===== src/rtl/pattern_fsm_tick_pkg.sv =====
// Shared types for the tick-sampled pattern detector.
// The package holds the FSM state encoding and the width helper for the fill counter.
package pattern_fsm_pkg;

  typedef enum logic [1:0] {
    IDLE  = 2'd0,
    FILL  = 2'd1,
    ARMED = 2'd2,
    HIT   = 2'd3
  } state_t;

  function automatic int fill_width(input int pat_len);
    return $clog2(pat_len + 1);
  endfunction

endpackage


===== src/rtl/pattern_fsm_tick_if.sv =====
// Control and status bundle of the pattern detector.
// The board-side driver uses the master modport and the detector uses the slave modport.
interface pattern_fsm_tick_if
  import pattern_fsm_pkg::*;
#(
  parameter int PAT_LEN   = 4,
  parameter int CNT_WIDTH = 8
);

  localparam int FILL_W = fill_width(PAT_LEN);

  logic                 en;
  logic                 x;
  logic                 cnt_clr;
  logic                 tick;
  logic [1:0]           state;
  logic [FILL_W-1:0]    fill;
  logic                 z1;
  logic                 z2;
  logic [CNT_WIDTH-1:0] match_cnt;
  logic                 cnt_sat;

  modport master (
    output en, x, cnt_clr,
    input  tick, state, fill, z1, z2, match_cnt, cnt_sat
  );

  modport slave (
    input  en, x, cnt_clr,
    output tick, state, fill, z1, z2, match_cnt, cnt_sat
  );

endinterface


===== src/rtl/pattern_fsm_tick_tick_gen.sv =====
// Free-running prescaler that emits a one-cycle sample enable every DIV_MAX+1 clocks.
// Replaces the old divided-clock blocks so that everything downstream stays on one clock.
module tick_gen #(
  parameter int DIV_MAX = 3
) (
  input  logic clk,
  input  logic reset,
  output logic tick
);

  localparam int DW = (DIV_MAX < 1) ? 1 : $clog2(DIV_MAX + 1);

  logic [DW-1:0] div_cnt;

  always_ff @(posedge clk or posedge reset) begin
    if (reset) begin
      div_cnt <= '0;
    end else if (div_cnt == DW'(DIV_MAX)) begin
      div_cnt <= '0;
    end else begin
      div_cnt <= div_cnt + 1'b1;
    end
  end

  assign tick = (div_cnt == DW'(DIV_MAX));

endmodule


===== src/rtl/pattern_fsm_tick.sv =====
// Tick-sampled serial pattern detector with Moore/Mealy outputs and a saturating match counter.
// Samples x once per prescaler tick; overlapping or non-overlapping detection is set by OVERLAP.
module pattern_fsm_tick
  import pattern_fsm_pkg::*;
#(
  parameter int                 DIV_MAX   = 3,
  parameter int                 PAT_LEN   = 4,
  parameter logic [PAT_LEN-1:0] PATTERN   = 4'b1101,
  parameter int                 OVERLAP   = 1,
  parameter int                 CNT_WIDTH = 8
) (
  input  logic              clk,
  input  logic              reset,
  pattern_fsm_tick_if.slave bus
);

  localparam int FILL_W = fill_width(PAT_LEN);

  state_t               state_q, state_d;
  // The oldest sample only matters in the compare, so only PAT_LEN-1 bits are kept.
  logic [PAT_LEN-2:0]   hist_q, hist_d;
  logic [PAT_LEN-1:0]   hist_n;
  logic [FILL_W-1:0]    fill_q, fill_d, fill_n;
  logic                 full_n;
  logic                 tick;
  logic                 match;
  logic [CNT_WIDTH-1:0] cnt_q;
  logic                 sat;

  tick_gen #(.DIV_MAX(DIV_MAX)) u_tick_gen (
    .clk   (clk),
    .reset (reset),
    .tick  (tick)
  );

  assign hist_n = {hist_q, bus.x};
  assign fill_n = (fill_q == FILL_W'(PAT_LEN)) ? fill_q : fill_q + 1'b1;
  assign full_n = (fill_n == FILL_W'(PAT_LEN));
  assign match  = tick & bus.en & full_n & (hist_n == PATTERN);
  assign sat    = &cnt_q;

  always_ff @(posedge clk or posedge reset) begin
    if (reset) begin
      state_q <= IDLE;
      hist_q  <= '0;
      fill_q  <= '0;
    end else begin
      state_q <= state_d;
      hist_q  <= hist_d;
      fill_q  <= fill_d;
    end
  end

  always_comb begin
    state_d = state_q;
    hist_d  = hist_q;
    fill_d  = fill_q;
    if (!bus.en) begin
      state_d = IDLE;
      hist_d  = '0;
      fill_d  = '0;
    end else if (state_q == IDLE) begin
      state_d = FILL;
      hist_d  = '0;
      fill_d  = '0;
    end else if (tick) begin
      if (match) begin
        state_d = HIT;
        if (OVERLAP != 0) begin
          hist_d = hist_n[PAT_LEN-2:0];
          fill_d = fill_n;
        end else begin
          hist_d = '0;
          fill_d = '0;
        end
      end else begin
        hist_d = hist_n[PAT_LEN-2:0];
        fill_d = fill_n;
        // Non-overlapping HIT restarts from an empty history, so it behaves like FILL.
        if (state_q == ARMED || (state_q == HIT && OVERLAP != 0)) begin
          state_d = ARMED;
        end else begin
          state_d = full_n ? ARMED : FILL;
        end
      end
    end
  end

  always_ff @(posedge clk or posedge reset) begin
    if (reset) begin
      cnt_q <= '0;
    end else if (bus.cnt_clr) begin
      cnt_q <= '0;
    end else if (match && !sat) begin
      cnt_q <= cnt_q + 1'b1;
    end
  end

  assign bus.tick      = tick;
  assign bus.state     = state_q;
  assign bus.fill      = fill_q;
  assign bus.z1        = (state_q == HIT);
  assign bus.z2        = match;
  assign bus.match_cnt = cnt_q;
  assign bus.cnt_sat   = sat;

endmodule


===== src/flat_wrapper.sv =====
// flat-port wrapper written by rule: the top's interface ports become plain ports
module pattern_fsm_tick_flat import pattern_fsm_pkg::*;
#(
  parameter int                 DIV_MAX   = 3,
  parameter int                 PAT_LEN   = 4,
  parameter logic [PAT_LEN-1:0] PATTERN   = 4'b1101,
  parameter int                 OVERLAP   = 1,
  parameter int                 CNT_WIDTH = 8
)
  (clk, reset, bus_en, bus_x, bus_cnt_clr, bus_tick, bus_state, bus_fill, bus_z1, bus_z2, bus_match_cnt, bus_cnt_sat);
  pattern_fsm_tick_if #(.PAT_LEN(PAT_LEN), .CNT_WIDTH(CNT_WIDTH)) bus_i ();
  input  logic clk;
  input  logic reset;
  input wire logic [$bits(bus_i.en)-1:0] bus_en;
  input wire logic [$bits(bus_i.x)-1:0] bus_x;
  input wire logic [$bits(bus_i.cnt_clr)-1:0] bus_cnt_clr;
  output wire logic [$bits(bus_i.tick)-1:0] bus_tick;
  output wire logic [$bits(bus_i.state)-1:0] bus_state;
  output wire logic [$bits(bus_i.fill)-1:0] bus_fill;
  output wire logic [$bits(bus_i.z1)-1:0] bus_z1;
  output wire logic [$bits(bus_i.z2)-1:0] bus_z2;
  output wire logic [$bits(bus_i.match_cnt)-1:0] bus_match_cnt;
  output wire logic [$bits(bus_i.cnt_sat)-1:0] bus_cnt_sat;
  assign bus_i.en = bus_en;
  assign bus_i.x = bus_x;
  assign bus_i.cnt_clr = bus_cnt_clr;
  assign bus_tick = bus_i.tick;
  assign bus_state = bus_i.state;
  assign bus_fill = bus_i.fill;
  assign bus_z1 = bus_i.z1;
  assign bus_z2 = bus_i.z2;
  assign bus_match_cnt = bus_i.match_cnt;
  assign bus_cnt_sat = bus_i.cnt_sat;
  pattern_fsm_tick #(.DIV_MAX(DIV_MAX), .PAT_LEN(PAT_LEN), .PATTERN(PATTERN), .OVERLAP(OVERLAP), .CNT_WIDTH(CNT_WIDTH)) u_core (.clk(clk), .reset(reset), .bus(bus_i));
endmodule

===== config.mk =====
export PLATFORM = asap7
export DESIGN_NAME = pattern_fsm_tick_flat
export DESIGN_NICKNAME = d
export VERILOG_FILES = /design/src/rtl/pattern_fsm_tick_pkg.sv /design/src/rtl/pattern_fsm_tick_if.sv /design/src/rtl/pattern_fsm_tick_tick_gen.sv /design/src/rtl/pattern_fsm_tick.sv /design/src/flat_wrapper.sv
export SDC_FILE = /design/constraint.sdc
export NUM_CORES = 1
export LEC_CHECK = 0
export BUFFER_PORTS_ARGS = -buffer_cell BUFx2_ASAP7_75t_R
export CORE_MARGIN = 1.5
export CORE_UTILIZATION = 57
export CORNER = BC
export CTS_BUF_LIST = BUFx4_ASAP7_75t_R BUFx8_ASAP7_75t_R
export DETAILED_ROUTE_END_ITERATION = 8
export GPL_ROUTABILITY_DRIVEN = 1
export PLACE_DENSITY = 0.84
export SLEW_MARGIN = 10
export SYNTH_ARGS = -nofsm -noshare
export SYNTH_HDL_FRONTEND = slang
export SYNTH_HIERARCHICAL = 1
export SYNTH_MINIMUM_KEEP_SIZE = 0
export SYNTH_SLANG_ARGS = --single-unit

===== constraint.sdc =====
# times in ps, capacitances in fF
create_clock -name clk -period 250 [get_ports clk]
set_clock_uncertainty 15 [all_clocks]
set_input_delay 25 -clock clk [delete_from_list [all_inputs] [get_ports clk]]
set_output_delay 25 -clock clk [all_outputs]
set_load 1 [all_outputs]

==> key figures, run 1 <==
Clock network
  – H-tree depth: 1
  – TritonCTS clock tree: done
  – Total CTS buffers: 3
  – Clock Tree Root: BUFx4
  – Clock Tree Buf Depth: 2
  – Clock transition at path regs: 16 ps
  – Clock Sinks: 18
  – Worst skew pair latency: 38 ps

Setup path
  – CP Depth: 4
  – Largest stage delay, worst path: 56 ps
  – Critical path, cell by cell: OR5x1 > OR2x2 > INVx1 > BUFx2
  – Worst r2r path cells: 7
  – Critical path class: reg2out
  – Worst EP required: 210 ps
  – Slowest stage cell on the critical path: DFFASRHQNx1
  – Launching element type of the critical path: flip-flop
  – Crit path buf inv count: 2
  – Arr. time, crit path: 196 ps
  – Crit-path max FO: 5
  – Kind of cell adding the most delay to the critical path: simple AND/OR/NAND/NOR gates
  – Critical path endpoint category: output pin

Detailed routing
  – Vias: 1,098
  – Drt drc: 0
  – M2 wire length: 95 um
  – M3 wire length: 140 um
  – Total length of routed wires: 278 um
  – DR WL M4: 32 um
  – Top layer used by detailed routing: M5
  – Drt pass-1 iters: 3
  – Routed len/inst: 1.48 um
  – Post-DR vias/cell: 5.84
  – Initial DRC Count: 19
  – Final ANT Viol Nets: 0

Die
  – Die height: 8.02 um
  – IO Pins: 22
  – Row cnt: 18
  – Initial Util: 59.6%
  – Die Area: 64.4 um^2
  – CORE AREA: 24.1 um^2
  – Chip Width: 8.02 um

Synthesis
  – Yosys warns: 34
  – Syn Area/Cell: 0.138 um^2
  – Syn Inst Count: 104
  – Ranking of synthesized cells by area: DFFASRHQNx1, INVx1, AND3x1, OA211x2, OAI21x1
  – Post-synth top area share: 47.4%
  – Syn Std Cell Area: 14.4 um^2
  – Seq cells post-synth: 18
  – Distinct cells, synth: 25
  – Area leader, netlist: DFFASRHQNx1
  – Seq/Total Area, Yosys: 47.4%

Timing
  – Slew @ Worst Pin: 97.5 ps
  – Setup TNS: 0 ps
  – Final setup fails: 0
  – Fin. max-slew vios: 0
  – Unrepaired setup endpoints after global routing: no
  – Final Hold Slack: 1.13 ps
  – Min cycle time layout: 236 ps
  – Fmax: 4.23 GHz
  – Final Cycle Share: 94.5%
  – Final Worst Setup Slack: 13.8 ps
  – Max-slew headroom: 69.5%
  – Final Hold Viols: 0

Power and ir drop
  – Net Switching: 0.0439 mW
  – Seq pwr share: 40.4%
  – Overall Power: 0.159 mW
  – Gate power share: 8.6%
  – Pleak: 9.37 nW
  – Sw Ratio: 27.7%
  – Clock power frac: 51.0%
  – P per Cell Area: 8560 nW/um^2
  – Worst vdd ir: 4.60 mV
  – Int Power: 0.115 mW

Place
  – Dpl hpwl: 208 um
  – Pre-CTS WS: 22.1 ps
  – Post-DP Area: 17.4 um^2
  – GP Congestion: 0.499
  – PortBufs: 21

Cells and area
  – Antenna cells: 0
  – Layout cell share with drive strength beyond 1: 38.2%
  – Design area: 18.5 um^2
  – Area grow syn2layout: 28.9%
  – Final net count: 158

Global route
  – Grt ovf: 0
  – Global Route Usage Sum: 5.30%
  – Largest net degree at the start of global routing: 17
  – Vias in the first global route: 1,002
  – First-pass GRT wire length: 452 um

Flow run
  – Number of max-cap violations: 0

Status
  – Outcome: finished clean

Hold path
  – Hold path cells: 3
  – HP Class: in2reg
synthesized netlist by cell type:
cell type and number:
OA211x2 6, AND3x1 8, DFFASRHQNx1 18, AND2x4 1, OR3x1 4, OR4x2 3, NOR2x1 5, AND5x1 1
XOR2x1 1, OR4x1 2, AND5x2 1, OR2x2 5, NAND2x1 3, BUFx6f 2, TIEHIx1 2, AO21x1 4
OR5x1 2, OA21x2 3, XNOR2x2 1, AND2x2 2, BUFx2 1, OAI21x1 4, AOI21x1 2, INVx1 22
INVx2 1
final timing paths:
path	slack (ps)	startpoint	end
hold reg to reg	25	u_core/u_tick_gen/div_cnt[0]	u_core/u_tick_gen/div_cnt[0]
max in group asynchronous	196	reset	u_core/hist_q[0]
hold / removal	1	bus_en	u_core/bus.state[1]
min in group asynchronous	6	reset	u_core/u_tick_gen/div_cnt[0]
setup / recovery	14	u_core/bus.match_cnt[3]	bus_cnt_sat
setup reg to reg	22	u_core/u_tick_gen/div_cnt[0]	u_core/bus.match_cnt[6]
worst reg2reg max path: stages, from the launching register on:
cell and delay (ps):
DFFASRHQNx1 53, NOR2x1 16, AND2x4 16, AND5x2 29, OAI21x1 13, BUFx3 22
OR5x1 34, OA211x2 26
per-stage QoR:
step	util, %	std cells
finish	76.8	188
global route	76.8	188
CTS	76.8	188
detailed placement	72.0	175
global placement	72.0	175
floorplan	-	120
per-layer routing:
layer  up-vias  global-route usage [%]
M7           -                       0
M5           0                    1.89
M1         419                       -
M4          14                    2.05
M3          82                    10.1
M2         583                    11.8
M6           0                       0
logic make-up after synthesis:
logic type,synth area share [%]
and+or+nand+nor,25.7
buffers and inverters,9.63
AOI/OAI and AO/OA,14.3
DFF,47.4
xor gates and xnor gates,2.33
other,0.608
cell usage in the layout (no fill, tap or decap):
| cell type | count |
|---|---|
| AND2x2 | 2 |
| AND2x4 | 1 |
| AND3x1 | 8 |
| AND5x1 | 1 |
| AND5x2 | 1 |
| AO21x1 | 4 |
| AOI21x1 | 2 |
| BUFx2 | 29 |
| BUFx3 | 2 |
| BUFx4 | 3 |
| BUFx8 | 1 |
| DFFASRHQNx1 | 18 |
| INVx1 | 22 |
| INVx2 | 1 |
| NAND2x1 | 3 |
| NOR2x1 | 5 |
| OA211x2 | 6 |
| OA21x2 | 3 |
| OAI21x1 | 4 |
| OR2x2 | 5 |
| OR3x1 | 4 |
| OR4x1 | 2 |
| OR4x2 | 3 |
| OR5x1 | 2 |
| TIEHIx1 | 18 |
| XNOR2x2 | 1 |
| XOR2x1 | 1 |
power groups by stage:
| stage | combinational, mW | clock, mW | sequential (mW) |
|---|---|---|---|
| 2_1_floorplan | 0.00784 | 0 | 0.0657 |
| 3_3_place_gp | 0.0107 | 0 | 0.0658 |
| 3_5_place_dp | 0.0108 | 0 | 0.0658 |
| 4_1_cts | 0.0135 | 0.0811 | 0.0641 |
| 5_1_grt | 0.0145 | 0.0849 | 0.0640 |
| 6_report | 0.0137 | 0.0810 | 0.0641 |
what timing repair did:
| item | 4_1_cts | 5_1_grt |
|---|---|---|
| hold buffers | 8 | 0 |
| setup buffers | 1 | 0 |
| setup endpoints to repair | 1 | 0 |
| gates resized for setup | 0 | 0 |
| hold endpoints to repair | 27 | 0 |
state kept, by name, indices dropped and copies added (netlist names):
| register | cells |
|---|---|
| u_core/bus.match_cnt | 8 |
| u_core/bus.fill | 3 |
| u_core/hist_q | 3 |
| u_core/bus.state | 2 |
| u_core/u_tick_gen/div_cnt | 2 |
final cells by class:
class | instances | area, um^2
Tie cell | 18 | 0.787
Timing Repair Buffer | 31 | 2.29
Inverter | 23 | 1.02
Fill cell | 98 | 5.60
Tap cell | 36 | 1.05
Clock buffer | 4 | 0.481
Sequential cell | 18 | 6.82
Multi-Input combinational cell | 58 | 6.09
No activity file was read; power rests on OpenSTA's default activity.
==> run 2, diff against run 1 <==
--- a/config.mk
+++ b/config.mk
@@ -5,9 +5,10 @@
 export SDC_FILE = /design/constraint.sdc
 export NUM_CORES = 1
 export LEC_CHECK = 0
+export ABC_AREA = 1
 export BUFFER_PORTS_ARGS = -buffer_cell BUFx2_ASAP7_75t_R
 export CORE_MARGIN = 1.5
-export CORE_UTILIZATION = 57
+export CORE_UTILIZATION = 58
 export CORNER = BC
 export CTS_BUF_LIST = BUFx4_ASAP7_75t_R BUFx8_ASAP7_75t_R
 export DETAILED_ROUTE_END_ITERATION = 8
==> run 2 against run 1 <==
- first-iteration DRC count up 42%
- sequential cell count unchanged
- global-route usage up 0.39 points
- core utilization up 0.49 points
- register-to-register slack better by 8 ps
- clock power down 0.7%
- via count up 12%
- cell count up 14%
- cell area up 14%
- synthesized cell count up 23%
- combinational power up 150%
- critical path type unchanged
- critical endpoint is now bus_z2
- largest cell class is now multi-input combinational cells
- largest power group unchanged
==> key figures, run 2 <==
Clock network
  – Setup Fix Bufs, Post-CTS: 0
  – TritonCTS clock tree: done
  – Worst skew pair latency: 38 ps
  – Clock transition at path regs: 16 ps
  – Clock Tree Buf Depth: 2
  – Total CTS buffers: 3
  – Clock Tree Root: BUFx4
  – Clock Sinks: 18
  – H-tree depth: 1

Power and ir drop
  – Overall Power: 0.188 mW
  – P per Cell Area: 8860 nW/um^2
  – Pleak: 10.1 nW
  – Worst vdd ir: 4.92 mV

Synthesis
  – Yosys warns: 34
  – Seq/Total Area, Yosys: 40.4%
  – Most frequent cell after synthesis: NAND2x1
  – Syn Inst Count: 128
  – Distinct cells, synth: 23
  – Ranking of synthesized cells by area: DFFASRHQNx1, NAND2x1, NOR2x1, INVx1, AOI21x1
  – Area leader, netlist: DFFASRHQNx1
  – Fraction of registers with async set/reset: 100%
  – Post-synth top area share: 40.4%
  – Synth top cells by count: NAND2x1, INVx1, DFFASRHQNx1
  – Seq cells post-synth: 18
  – Syn Std Cell Area: 16.9 um^2
  – Syn Area/Cell: 0.132 um^2
  – Top FF cell, synth: DFFASRHQNx1

Setup path
  – Critical path endpoint category: output pin
  – Worst setup path start: u_core/u_tick_gen/div_cnt[0]
  – Worst R2R Start: u_core/u_tick_gen/div_cnt[0]
  – Launching element type of the critical path: flip-flop
  – Worst EP required: 210 ps
  – Arr. time, crit path: 197 ps
  – Critical path class: reg2out
  – Crit-path max FO: 6

Timing
  – Final Hold Viols: 0
  – Final setup fails: 0
  – Max-slew headroom: 70.4%
  – Setup TNS: 0 ps
  – Final Cycle Share: 94.8%
  – Unrepaired setup endpoints after global routing: no
  – Slew @ Worst Pin: 94.6 ps
  – Fin. max-slew vios: 0
  – Fmax: 4.22 GHz
  – Min cycle time layout: 237 ps
  – Final Worst Setup Slack: 13.0 ps

Global route
  – GR Layer Usage M3: 11.0%
  – Grt ovf: 0
  – Global routing's busiest layer: M2
  – Global Route Usage Sum: 5.69%
  – First-pass GRT wire length: 522 um
  – GR Util M2: 13.5%
  – Largest net degree at the start of global routing: 17
  – Vias in the first global route: 1,165
  – M4 Use GR: 1.66%

Hold path
  – HP Class: in2reg
  – Hold_sp: bus_en

Detailed routing
  – M3 wire length: 146 um
  – DR WL M4: 30 um
  – Final ANT Viol Nets: 0
  – Total length of routed wires: 307 um
  – Initial DRC Count: 27
  – M2 wire length: 118 um
  – Post-DR vias/cell: 5.71
  – Vias: 1,227
  – Drt pass-1 iters: 2
  – Routed len/inst: 1.43 um
  – Drt drc: 0

Cells and area
  – Most common cell after layout, fill and taps aside: NAND2x1
  – Fill cells: 136
  – Antenna cells: 0
  – Register Area: 6.82 um^2
  – Util after Layout: 77.3%
  – Layout cell share with drive strength beyond 1: 27.7%
  – Final net count: 183
  – Area grow syn2layout: 25.5%
  – Most frequent cells in the layout: NAND2x1, BUFx2, INVx1, DFFASRHQNx1, TIEHIx1
  – Max FFs per register: 8
  – Multi-input gate area: 8.73 um^2

Status
  – Outcome: finished clean

Die
  – Row cnt: 19
  – Die height: 8.40 um
  – IO Pins: 22
  – Chip Width: 8.40 um
  – Initial Util: 61.6%
  – Die Area: 70.5 um^2
  – CORE AREA: 27.4 um^2

Place
  – Dpl hpwl: 247 um
  – GP Congestion: 0.490
  – Pre-CTS WS: 33.3 ps
  – PortBufs: 21

Flow run
  – Number of max-cap violations: 0
## run 2: changes by cell type after synthesis, sizes merged, moves of 3 or more
cell and delta:
AND3 -5, AO21 -3, AO32 +5, AOI21 +5, NAND2 +33, NOR2 +9
NOR3 +3, OA211 -6, OR2 -5, OR3 -3, OR4 -5
## run 2: critical path, stage by stage (launching register included)
cell and delay [ps]:
DFFASRHQNx1 52, NOR2x1 26, NAND2x1 23, NOR2x1 14
NAND2x1 14, NOR2x2 12, BUFx2 17
## run 2: logic make-up after synthesis
| family | Yosys count | share of synthesized area [%] |
|---|---|---|
| AOI/OAI and AO/OA | 22 | 14.8 |
| xor gates and xnor gates | 1 | 1.04 |
| buffers and inverters | 24 | 7.42 |
| DFF | 18 | 40.4 |
| other | 2 | 0.518 |
| and+or+nand+nor | 61 | 35.9 |
## run 2: repair_timing
action | in CTS | in global routing
hold endpoints to repair | 23 | 0
gates resized for setup | 0 | 0
hold buffers | 9 | 0
## run 2: worst paths after layout
check / end / slack (ps) / depth (start not counted)
max: bus_z2 / 13 / 6
min: u_core/bus.state[1] / 3 / 3
max reg2reg: u_core/bus.match_cnt[0] / 29 / 8
min reg2reg: u_core/u_tick_gen/div_cnt[0] / 25 / 0
max in group asynchronous: u_core/bus.match_cnt[0] / 198 / 3
min in group asynchronous: u_core/bus.fill[0] / 5 / 3
## run 2: per-layer routing
| layer | vias to the layer above | part of all wire, % |
|---|---|---|
| M1 | 476 | - |
| M2 | 664 | 38 |
| M3 | 74 | 48 |
| M4 | 13 | 9.8 |
| M5 | 0 | 3.9 |
| M6 | 0 | 0 |
| M7 | - | 0 |
## run 2: through the flow
stage / instances / cell area [um^2] / hold WS, ps
floorplan: 144 / 17.6 / -3.11
global placement: 202 / 20.1 / 10.7
detailed placement: 202 / 20.1 / 11.6
CTS: 215 / 21.2 / 1.85
global route: 215 / 21.2 / 3.41
finish: 215 / 21.2 / 2.66
## run 2: final cells by class
cell class | instances | share of cell area [%]
Sequential cell | 18 | 32.2
Inverter | 23 | 5.09
Multi-Input combinational cell | 84 | 41.2
Clock buffer | 4 | 2.27
Tap cell | 38 | 5.23
Timing Repair Buffer | 30 | 10.3
Tie cell | 18 | 3.71
## run 2: report_power, final
group	internal (mW)	switching, mW
clock	0.0467	0.0338
combinational	0.0121	0.0217
sequential	0.0692	0.00432
